File: config.mk
export PLATFORM = ihp-sg13g2
export DESIGN_NAME = uart_stream_fifo
export DESIGN_NICKNAME = d
export VERILOG_FILES = /design/src/rtl/uart_stream_fifo.sv
export SDC_FILE = /design/constraint.sdc
export NUM_CORES = 1
export LEC_CHECK = 0
export ABC_AREA = 1
export BUFFER_PORTS_ARGS = -buffer_cell sg13g2_buf_1
export CORE_ASPECT_RATIO = 0.9
export CORE_MARGIN = 20
export CORE_UTILIZATION = 30
export DETAILED_ROUTE_END_ITERATION = 16
export GPL_ROUTABILITY_DRIVEN = 0
export PLACE_DENSITY_LB_ADDON = 0.1
export SLEW_MARGIN = 20
export SYNTH_ARGS = -nofsm -noshare
export SYNTH_HDL_FRONTEND = slang
export SYNTH_SLANG_ARGS = --single-unit
File: constraint.sdc
create_clock -name clk -period 2.74 [get_ports clk]
set_input_delay 0.137 -clock clk [delete_from_list [all_inputs] [get_ports clk]]
set_output_delay 0.137 -clock clk [all_outputs]
set_load 0.01 [all_outputs]
File: src/rtl/uart_stream_fifo.sv
// ---------------------------------------------------------------------------
// uart_stream_fifo
//
// Byte FIFO between the UART register block and the UART core, with an
// AXI-Stream slave (write) side and an AXI-Stream master (read) side. The
// read side is first-word-fall-through: the head entry is presented
// combinationally from memory whenever the FIFO is non-empty.
//
// Optional build macro: UART_STREAM_FIFO_DROP_EN
//   Defined   : s_axis_tready is tied high; writes that arrive while the FIFO
//               is full (and nothing pops that cycle) are discarded, setting
//               a sticky overflow flag and a saturating 8-bit drop counter.
//   Undefined : s_axis_tready = !full; overflow and drop_cnt are constant 0.
//
// Ports:
//   clk, rst        system clock, asynchronous active-high reset
//   s_axis_*        write stream (tdata/tvalid in, tready out)
//   m_axis_*        read stream  (tdata/tvalid out, tready in)
//   flush           synchronous clear pulse; discards contents
//   level           occupancy 0..2**DEPTH_LOG2
//   full, empty     occupancy flags
//   overflow        sticky dropped-write flag (drop build only)
//   drop_cnt        saturating dropped-write count (drop build only)
//
// Handshake: a transfer happens on a rising clk edge where tvalid && tready
// are both high. The producer holds tdata/tvalid stable until accepted;
// m_axis_tdata/tvalid only change at an edge with a pop, push-into-empty,
// flush or reset, so they are stable while tvalid=1 and tready=0. No output
// ready depends combinationally on the opposite side's ready in the default
// build.
// ---------------------------------------------------------------------------
module uart_stream_fifo #(
   parameter int DATA_WIDTH = 8,
   parameter int DEPTH_LOG2 = 4
) (
   input  logic                  clk,
   input  logic                  rst,
   input  logic [DATA_WIDTH-1:0] s_axis_tdata,
   input  logic                  s_axis_tvalid,
   output logic                  s_axis_tready,
   output logic [DATA_WIDTH-1:0] m_axis_tdata,
   output logic                  m_axis_tvalid,
   input  logic                  m_axis_tready,
   input  logic                  flush,
   output logic [DEPTH_LOG2:0]   level,
   output logic                  full,
   output logic                  empty,
   output logic                  overflow,
   output logic [7:0]            drop_cnt
);

   localparam int DEPTH = 2 ** DEPTH_LOG2;
   localparam logic [DEPTH_LOG2:0] PTR_ONE = {{DEPTH_LOG2{1'b0}}, 1'b1};

   // Pointers carry one extra wrap bit so full and empty are distinguishable.
   logic [DEPTH_LOG2:0]   wr_ptr;
   logic [DEPTH_LOG2:0]   rd_ptr;
   logic [DATA_WIDTH-1:0] mem [DEPTH];

   logic push;
   logic pop;

   assign empty = (wr_ptr == rd_ptr);
   assign full  = (wr_ptr[DEPTH_LOG2] != rd_ptr[DEPTH_LOG2]) &&
                  (wr_ptr[DEPTH_LOG2-1:0] == rd_ptr[DEPTH_LOG2-1:0]);
   assign level = wr_ptr - rd_ptr;

   assign m_axis_tvalid = !empty;
   assign m_axis_tdata  = mem[rd_ptr[DEPTH_LOG2-1:0]];

   assign pop = m_axis_tvalid && m_axis_tready;

`ifdef UART_STREAM_FIFO_DROP_EN
   logic drop;

   // The core must never stall, so the write side always reports ready.
   // A write into a full FIFO still lands when the head pops that same
   // cycle: the slot being written is the one being vacated.
   assign s_axis_tready = 1'b1;
   assign push          = s_axis_tvalid && (!full || pop);
   assign drop          = s_axis_tvalid && full && !pop;

   always_ff @(posedge clk or posedge rst) begin
      if (rst) begin
         overflow <= 1'b0;
         drop_cnt <= 8'd0;
      end else if (drop) begin
         overflow <= 1'b1;
         if (drop_cnt != 8'hFF) begin
            drop_cnt <= drop_cnt + 8'd1;
         end
      end
   end
`else
   assign s_axis_tready = !full;
   assign push          = s_axis_tvalid && s_axis_tready;
   assign overflow      = 1'b0;
   assign drop_cnt      = 8'd0;
`endif

   // Flush wins over any push/pop in the same cycle.
   always_ff @(posedge clk or posedge rst) begin
      if (rst) begin
         wr_ptr <= '0;
         rd_ptr <= '0;
      end else if (flush) begin
         wr_ptr <= '0;
         rd_ptr <= '0;
      end else begin
         if (push) begin
            wr_ptr <= wr_ptr + PTR_ONE;
         end
         if (pop) begin
            rd_ptr <= rd_ptr + PTR_ONE;
         end
      end
   end

   // Storage is not reset; only the pointers define valid contents.
   always_ff @(posedge clk) begin
      if (push && !flush) begin
         mem[wr_ptr[DEPTH_LOG2-1:0]] <= s_axis_tdata;
      end
   end

endmodule

# Word level (Yosys, flattened, before mapping)
# Memories as Yosys holds them, arrays and structs flattened.
# Index checks and enable logic that the tools add are counted.
# classes
eq_ne,3
n_reduce_logical,9
addsub,3
muxes,6
# op_table
operator,count
5-bit 2-to-1 mux,4
"5-bit by 1-bit adder with 5-bit output, second input constant",2
5-bit equality test,1
5-bit subtractor,1
4-bit equality test,1
1-bit logical AND,4
2-bit nonzero test,2
1-bit zero test,3
1-bit 2-to-1 mux,2
1-bit inequality test,1
# totals
output_inout_bits,26
inputBits,13
ff_bits,10
n_memories,1
mem_bits_rw,128
# memory_table
name,words,word_bits,rd,rd_clocked_by_memory_dff,wr,line_no,source
mem,16,8,1,0,1,58,logic [DATA_WIDTH-1:0] mem [DEPTH];

# Depth between registers and ports, before layout
# Gate-level depths: netlist of run 1.
# depth
word_depth,7
mapped_depth,11
mapped_depth_nobuf,9

# Least setup slack after synthesis of run 1
# OpenSTA, ideal clock, no wires.
# synth_timing
path_type,reg-to-reg
startpoint,register wr_ptr[1]
endpoint,memory mem[9][1]
arrival_ns,1.108
setup_ns,0.118
setup_slack_ns,1.513
path_buffers,3
required_ns,2.622
synth_period_minus_slack_ns,1.227
stages_incl_launch_ff,11
path_cell_list,dfrbpq_1 buf_8 xnor2_1 nand2_2 nor3_1 nor3_2 buf_8 nand3_1 buf_8 nand2_1 nand2_1
# synth_between
elab_chain_cells,7
# synth_rtl
item,line_no,source
"start, declared",56,logic [DEPTH_LOG2:0] wr_ptr;
"start signal, assigned",111,wr_ptr <= wr_ptr + PTR_ONE;
4-bit equality test,65,(wr_ptr[DEPTH_LOG2-1:0] == rd_ptr[DEPTH_LOG2-1:0]);
1-bit logical AND,64,assign full = (wr_ptr[DEPTH_LOG2] != rd_ptr[DEPTH_LOG2]) &&
via full,46,"output logic full,"
1-bit zero test,95,assign s_axis_tready = !full;
1-bit logical AND,96,assign push = s_axis_tvalid && s_axis_tready;
1-bit logical AND,121,if (push && !flush) begin
1-bit 2-to-1 mux,121,
1-bit 2-to-1 mux (not written as such),122,mem[wr_ptr[DEPTH_LOG2-1:0]] <= s_axis_tdata;
"end, declared",58,
# The timed path passes the listed nets, and every way through them passes these cells.

# Final worst setup path of run 1
# layout_timing
startpoint,register rd_ptr[0]
endpoint,output port m_axis_tdata[0]
# layout_between
elab_chain_cells,1
# layout_rtl
item,line_no,source
"start, declared",57,logic [DEPTH_LOG2:0] rd_ptr;
"start signal, assigned",114,rd_ptr <= rd_ptr + PTR_ONE;
memory 16 x 8 bit,--,
"end, declared",41,"output logic [DATA_WIDTH-1:0] m_axis_tdata,"
# No other way between the ends.

==> results_dict.tcl, run 1 <==
set metrics [dict create \
    final_nets 1105 \
    drt_iter0_drc 206 \
    timing.final.setup_violations 0 \
    power_density_mw_per_mm2 381 \
    postPlaceCellArea_mm2 0.0141 \
    timing.max_cap.violations 0 \
    cp-end-kind "primary output" \
    grt_antenna_before_repair 0 \
    synth.largest_area_cell "sg13g2_dfrbpq_1" \
    slowest_stage "sg13g2_dfrbpq_1" \
    die_x_um 262 \
    clk_pin_slew_ps 30 \
    synth_area_mm2 0.0134 \
    routed_wl_mm 31.0 \
    tapcell.inserted 0 \
    core_area_mm2 0.0437 \
    internal_power_uw 4840 \
    fin_setup_tns_ps 0 \
    crit_family "buffers and inverters" \
    dp_worst_setup_slack_ps 886 \
    worst_pin_slew_ps 581 \
    critical_path.startpoint_type "flip-flop" \
    synth_area_per_cell_um2 15.1 \
    postSynthRegisterBits 138 \
    grt_setup_unrepaired "false" \
    leakage_uw 1.80 \
    power.switching_uw 1150 \
    ff2ff_path_depth 8 \
    grt.metal2_usage 0.157 \
    pins_over_their_fanout_limit 1 \
    maxSlewViolCount 0 \
    syn-instance-count 883 \
    dr_total_vias 6027 \
    die_height_um 240 \
    comb_power_share 0.085 \
    gr-max-usage-layer "Metal2" \
    synth.yosys.warnings 1 \
    critical_path.most_common_cell "sg13g2_buf_1" \
    cp_data_required_time_ps 2600 \
    place_hpwl_mm 23.7 \
    num-fill-cells 2931 \
    cp_cell_sequence "buf_1, buf_1, buf_1, buf_1, o21ai_1, o21ai_1, a21oi_1, nor2_1, nand2b_1, buf_1" \
    timing.reg2reg.setup_slack_ps 920 \
    critical_path.reg2reg.endpoint "mem[9][7]" \
    h_tree_depth 5 \
    placement.io_buffers 29 \
    smallest_setup_slack_after_layout_ps 720 \
    gr-usage-all-layers 0.0660 \
    postRouteAntennaNets 0 \
    final_period_minus_worst_setup_slack_ps 2020 \
    timing.hold.worst.class "input pin to flip-flop" \
    total_global_routing_overflow 0 \
    postCtsSetupBuffers 0 \
    timing.hold.worst_path_depth 3 \
    min_delay_worst_endpoint "mem[11][1]" \
    hold_buffers 3 \
    use_metal3 0.111 \
    critical_path_s_largest_stage_delay_ps 240 \
    drt-pass1-iter-count 4 \
    cts.repair.resized 0 \
    wl_per_cell_um 28.2 \
    final_min_period_over_clock_period 0.737 \
    clock_path_buffers 3 \
    outcome "finished with violations" \
    final-hold-violation-count 0 \
    critical_path.max_fanout 7 \
    hold_path_startpoint "s_axis_tdata[1]" \
    layout.area.seq_mm2 0.00676 \
    p_sw_frac 0.191 \
    cts_num_sinks 138 \
    residual_drc_count 0 \
    worst_skew_pair_latency_ps 370 \
    first_global_vias 6417 \
    finalHoldWorstSlack_ps 37.8 \
    buffers_inverters_on_critical_path 5 \
    num_antenna_cells 0 \
    area_of_the_multi_input_gates_mm2 0.00544 \
    arrival_ps 1880 \
    drive_gt1_frac 0.0764 \
    synthDistinctLibCells 25 \
    grt_max_degree 17 \
    critical_path_class "flip-flop to primary output" \
    design.die.area_mm2 0.0630 \
    post-route-cell-area_mm2 0.0157 \
    slew-limit-headroom 0.768 \
    groute.layer.metal4.usage 0 \
    first_pass_grt_wire_length_mm 46.7 \
    synth.top_cell.area_share 0.506 \
    area_growth_syn_to_layout_pct 17.6 \
    post_detailed_route_via_to_cell_ratio 5.48 \
    worst_r2r_startpoint "wr_ptr[2]" \
    yosysSeqAreaShare 0.506 \
    power.clock.fraction 0.418 \
    io_pins 39 \
    root_buffer_cell "sg13g2_buf_8" \
    power_frac_seq 0.497 \
    cts_tree "built" \
    ir_drop_uv 16100 \
    number_of_buffers_added_by_the_clock_tree_synthesis_step 49 \
    max_freq_mhz 495 \
    worst_clock_skew_ps 5.25 \
    violated_checks "max-fanout violations" \
    initial_utilization 0.306 \
    main_area_contributors_after_synthesis "sg13g2_dfrbpq_1 (51%), sg13g2_nand2_1 (13%), sg13g2_nand3_1 (11%)" \
    row_cnt 52 \
]
## power by group through the flow
stage	Clock, uW	Combinational [uW]	Sequential (uW)
2_1_floorplan	0	358	2970
4_1_cts	2530	520	2980
3_5_place_dp	0	515	3000
6_report	2500	510	2980
5_1_grt	2630	589	2990
3_3_place_gp	0	517	3000
## how the worst max path moves through the flow
stage,from,slack (ps),endpoint,cells after the start
floorplan,wr_ptr[1],1510,mem[9][1],10
global placement,wr_ptr[1],880,mem[9][7],8
detailed placement,rd_ptr[4],890,mem[9][7],7
CTS,rd_ptr[1],630,m_axis_tdata[1],9
global route,rd_ptr[1],450,m_axis_tdata[1],9
finish,rd_ptr[0],720,m_axis_tdata[0],10
## registers in the layout (all words and copies together), names as in the netlist
register and cells:
mem 128, wr_ptr 5, rd_ptr 5
## worst register-to-register path, delay by kind of cell (launching register included)
family        cells  stage delay, ps
xor+xnor          1             160
buf+inv           1             250
simple gates      6            1030
flops             1             250
## cell families after synthesis
logic type | share of synthesized area
compound gates | 0.0719
buf+inv | 0.0854
xor+xnor | 0.0120
flops | 0.506
other cells | 0.00109
simple gates | 0.323
## layer usage
| metal | part of all wire | vias to the layer above | wire length (um) |
|---|---|---|---|
| Metal3 | 0.46 | 19 | 14400 |
| Metal1 | - | 3282 | - |
| Metal4 | 0.0040 | 0 | 123 |
| Metal5 | 0 | - | 0 |
| Metal2 | 0.53 | 2726 | 16500 |
## layout by cell type (no fill, tap or decap), drive strengths merged
master       count
nor2b            5
tiehi          128
tielo            9
inv             37
nor3            13
nand3b           1
dfrbpq         138
xor2             3
buf            151
nand2b          59
nand3          155
a22oi           17
a221oi           1
xnor2            8
dlygate4sd3      3
nand2          259
o21ai           52
a21oi           32
nor2            29
## final cells by class
cell class | instances | area share
Sequential cell | 138 | 0.430
Multi-Input combinational cell | 634 | 0.346
Clock buffer | 49 | 0.0958
Tie cell | 137 | 0.0633
Timing Repair Buffer | 105 | 0.0511
Inverter | 27 | 0.00947
Clock inverter | 10 | 0.00347
## per-stage QoR
stage | total power [uW] | util | cells
CTS | 6030 | 0.360 | 1100
global placement | 3520 | 0.323 | 1038
detailed placement | 3520 | 0.323 | 1038
floorplan | 3330 | - | 1018
finish | 5990 | 0.360 | 1100
global route | 6210 | 0.360 | 1100
## synthesized netlist by cell type
| cell | instances |
|---|---|
| sg13g2_nand2_1 | 232 |
| sg13g2_nand3_1 | 155 |
| sg13g2_dfrbpq_1 | 138 |
| sg13g2_nand2b_1 | 59 |
| sg13g2_o21ai_1 | 52 |
| sg13g2_buf_1 | 42 |
| sg13g2_a21oi_1 | 32 |
| sg13g2_nand2_2 | 27 |
| sg13g2_nor2_1 | 27 |
| sg13g2_inv_1 | 26 |
| sg13g2_buf_8 | 19 |
| sg13g2_a22oi_1 | 17 |
| sg13g2_buf_2 | 12 |
| sg13g2_nor3_1 | 12 |
| sg13g2_buf_4 | 9 |
| sg13g2_xnor2_1 | 8 |
| sg13g2_nor2b_1 | 5 |
| sg13g2_xor2_1 | 3 |
| sg13g2_nor2_2 | 2 |
| sg13g2_a221oi_1 | 1 |
| sg13g2_inv_2 | 1 |
| sg13g2_nand3b_1 | 1 |
| sg13g2_nor3_2 | 1 |
| sg13g2_tiehi | 1 |
| sg13g2_tielo | 1 |
(Power assumes the default switching activity.)
==> run 2: changes to the inputs <==
==> constraint.sdc (replaced) <==
create_clock -name clk -period 1.8 [get_ports clk]
set_input_delay 0.09 -clock clk [delete_from_list [all_inputs] [get_ports clk]]
set_output_delay 0.09 -clock clk [all_outputs]
set_load 0.01 [all_outputs]
==> run 2 against run 1 <==
- largest cell class unchanged
- sequential share of layout area shrank 1.2 points
- the flow still finishes with violations (max-fanout violations)
- die area unchanged
- core utilization is 1.0 points higher
==> results_dict.tcl, run 2 (same netlist as run 1, synthesis figures left out) <==
set metrics [dict create \
    pins_over_their_fanout_limit 1 \
    postRouteAntennaNets 0 \
    arrival_ps 1570 \
    tapcell.inserted 0 \
    final_period_minus_worst_setup_slack_ps 1660 \
    smallest_setup_slack_after_layout_ps 144 \
    dr_wl_metal3_mm 15.1 \
    final_min_period_over_clock_period 0.920 \
    die_x_um 262 \
    placement.io_buffers 29 \
    initial_utilization 0.306 \
    final-hold-violation-count 0 \
    outcome "finished with violations" \
    layout.area.seq_mm2 0.00676 \
    first_pass_grt_wire_length_mm 47.7 \
    first_global_vias 6608 \
    clk_pin_slew_ps 20 \
    hold_path_startpoint "s_axis_tdata[4]" \
    row_cnt 52 \
    num_antenna_cells 0 \
    wl_per_cell_um 27.8 \
    cts_tree "built" \
    dr_total_vias 6172 \
    largest_register_ff_count 128 \
    drt-pass1-iter-count 4 \
    drive_gt1_frac 0.104 \
    gr-usage-all-layers 0.0672 \
    final_nets 1138 \
    placed_cells 1062 \
    io_pins 39 \
    most-common-layout-cells "sg13g2_nand2_1 (231), sg13g2_nand3_1 (155), sg13g2_dfrbpq_1 (136)" \
    clock_path_buffers 3 \
    worst_skew_pair_latency_ps 370 \
    max_freq_mhz 604 \
    power_density_mw_per_mm2 568 \
    mostFrequentLayoutCell "sg13g2_nand2_1" \
    grt_max_degree 17 \
    cp-end-kind "primary output" \
    place_hpwl_mm 24.3 \
    total_global_routing_overflow 0 \
    slew-limit-headroom 0.761 \
    grt_antenna_before_repair 0 \
    final_cells 1133 \
    number_of_buffers_added_by_the_clock_tree_synthesis_step 49 \
    cts_num_sinks 138 \
    residual_drc_count 0 \
    leakage_uw 1.78 \
    area_growth_syn_to_layout_pct 20.9 \
    area_of_the_multi_input_gates_mm2 0.00547 \
    ir_drop_uv 14800 \
    critical_path.max_fanout 7 \
    h_tree_depth 5 \
    route.layer.metal2.wl_mm 16.0 \
    drt_iter0_drc 224 \
    worst_pin_slew_ps 600 \
    maxSlewViolCount 0 \
    post_detailed_route_via_to_cell_ratio 5.45 \
    timing.hold.worst.class "input pin to flip-flop" \
    cp_data_required_time_ps 1710 \
    postLayoutCoreUtil 0.370 \
    fin_setup_tns_ps 0 \
    timing.max_cap.violations 0 \
    worst_r2r_startpoint "wr_ptr[1]" \
    core_area_mm2 0.0437 \
    violated_checks "max-fanout violations" \
    design.die.area_mm2 0.0630 \
    critical_path.startpoint_type "flip-flop" \
    root_buffer_cell "sg13g2_buf_8" \
    crit_path_start "rd_ptr[0]" \
    design_power_total_uw 9170 \
    route.metal4.wl_um 481 \
    num-fill-cells 2887 \
    die_height_um 240 \
    timing.final.setup_violations 0 \
    dp_worst_setup_slack_ps 182 \
    routed_wl_mm 31.6 \
    critical_path_class "flip-flop to primary output" \
    worst_clock_skew_ps 8.06 \
]
-- run 2: changes by cell type in the layout (fill, tap and decap cells not counted), moves of 3 or more --
| cell | change |
|---|---|
| sg13g2_buf_2 | +19 |
| sg13g2_buf_4 | +4 |
| sg13g2_dlygate4sd3_1 | +7 |
| sg13g2_buf_8 | +3 |
-- run 2: power by group --
| group | switching (uW) | internal, uW |
|---|---|---|
| clock | 1150 | 2650 |
| combinational | 521 | 323 |
| sequential | 86.0 | 4440 |
| total | 1760 | 7420 |
-- run 2: final cells by class --
type / count / area share
Timing Repair Buffer: 138 / 0.0754
Inverter: 27 / 0.00932
Tie cell: 137 / 0.0616
Sequential cell: 138 / 0.419
Clock buffer: 49 / 0.0931
Clock inverter: 10 / 0.00337
Multi-Input combinational cell: 634 / 0.338
-- run 2: critical path, cell delays in order, from the launching register on --
cell	delay [ps]
sg13g2_dfrbpq_2	210
sg13g2_buf_8	90
sg13g2_buf_2	110
sg13g2_buf_1	150
sg13g2_nand2b_1	70
sg13g2_nand3_1	210
sg13g2_nand3_1	110
sg13g2_nand3_1	80
sg13g2_nand2_1	60
sg13g2_buf_1	100
-- run 2: final timing paths --
kind / to / slack, ps / depth (start not counted)
max: m_axis_tdata[1] / 140 / 9
max reg2reg: mem[9][7] / 200 / 10
min: mem[12][4] / 20 / 3
min in group asynchronous: rd_ptr[0] / 330 / 3
max in group asynchronous: rd_ptr[1] / 1150 / 4
min reg2reg: mem[8][5] / 280 / 2
-- run 2: per-stage QoR --
step	instance area, um^2	hold WS (ps)
2_1_floorplan	14300	197
3_3_place_gp	14300	274
3_5_place_dp	14300	277
4_1_cts	16100	10.8
5_1_grt	16200	28.1
6_report	16200	19.7
-- run 2: metal layers --
metal	part of all wire	global-route usage
Metal5	0.00013	0
Metal4	0.015	0
Metal2	0.51	0.154
Metal3	0.48	0.118
-- run 2: repair_timing --
item	in CTS	in global routing
setup buffers	0	2
gates resized for setup	10	18
pin swaps	0	1
endpoints found under the setup margin	7	9
hold endpoints to repair	24	0
hold buffers	10	0
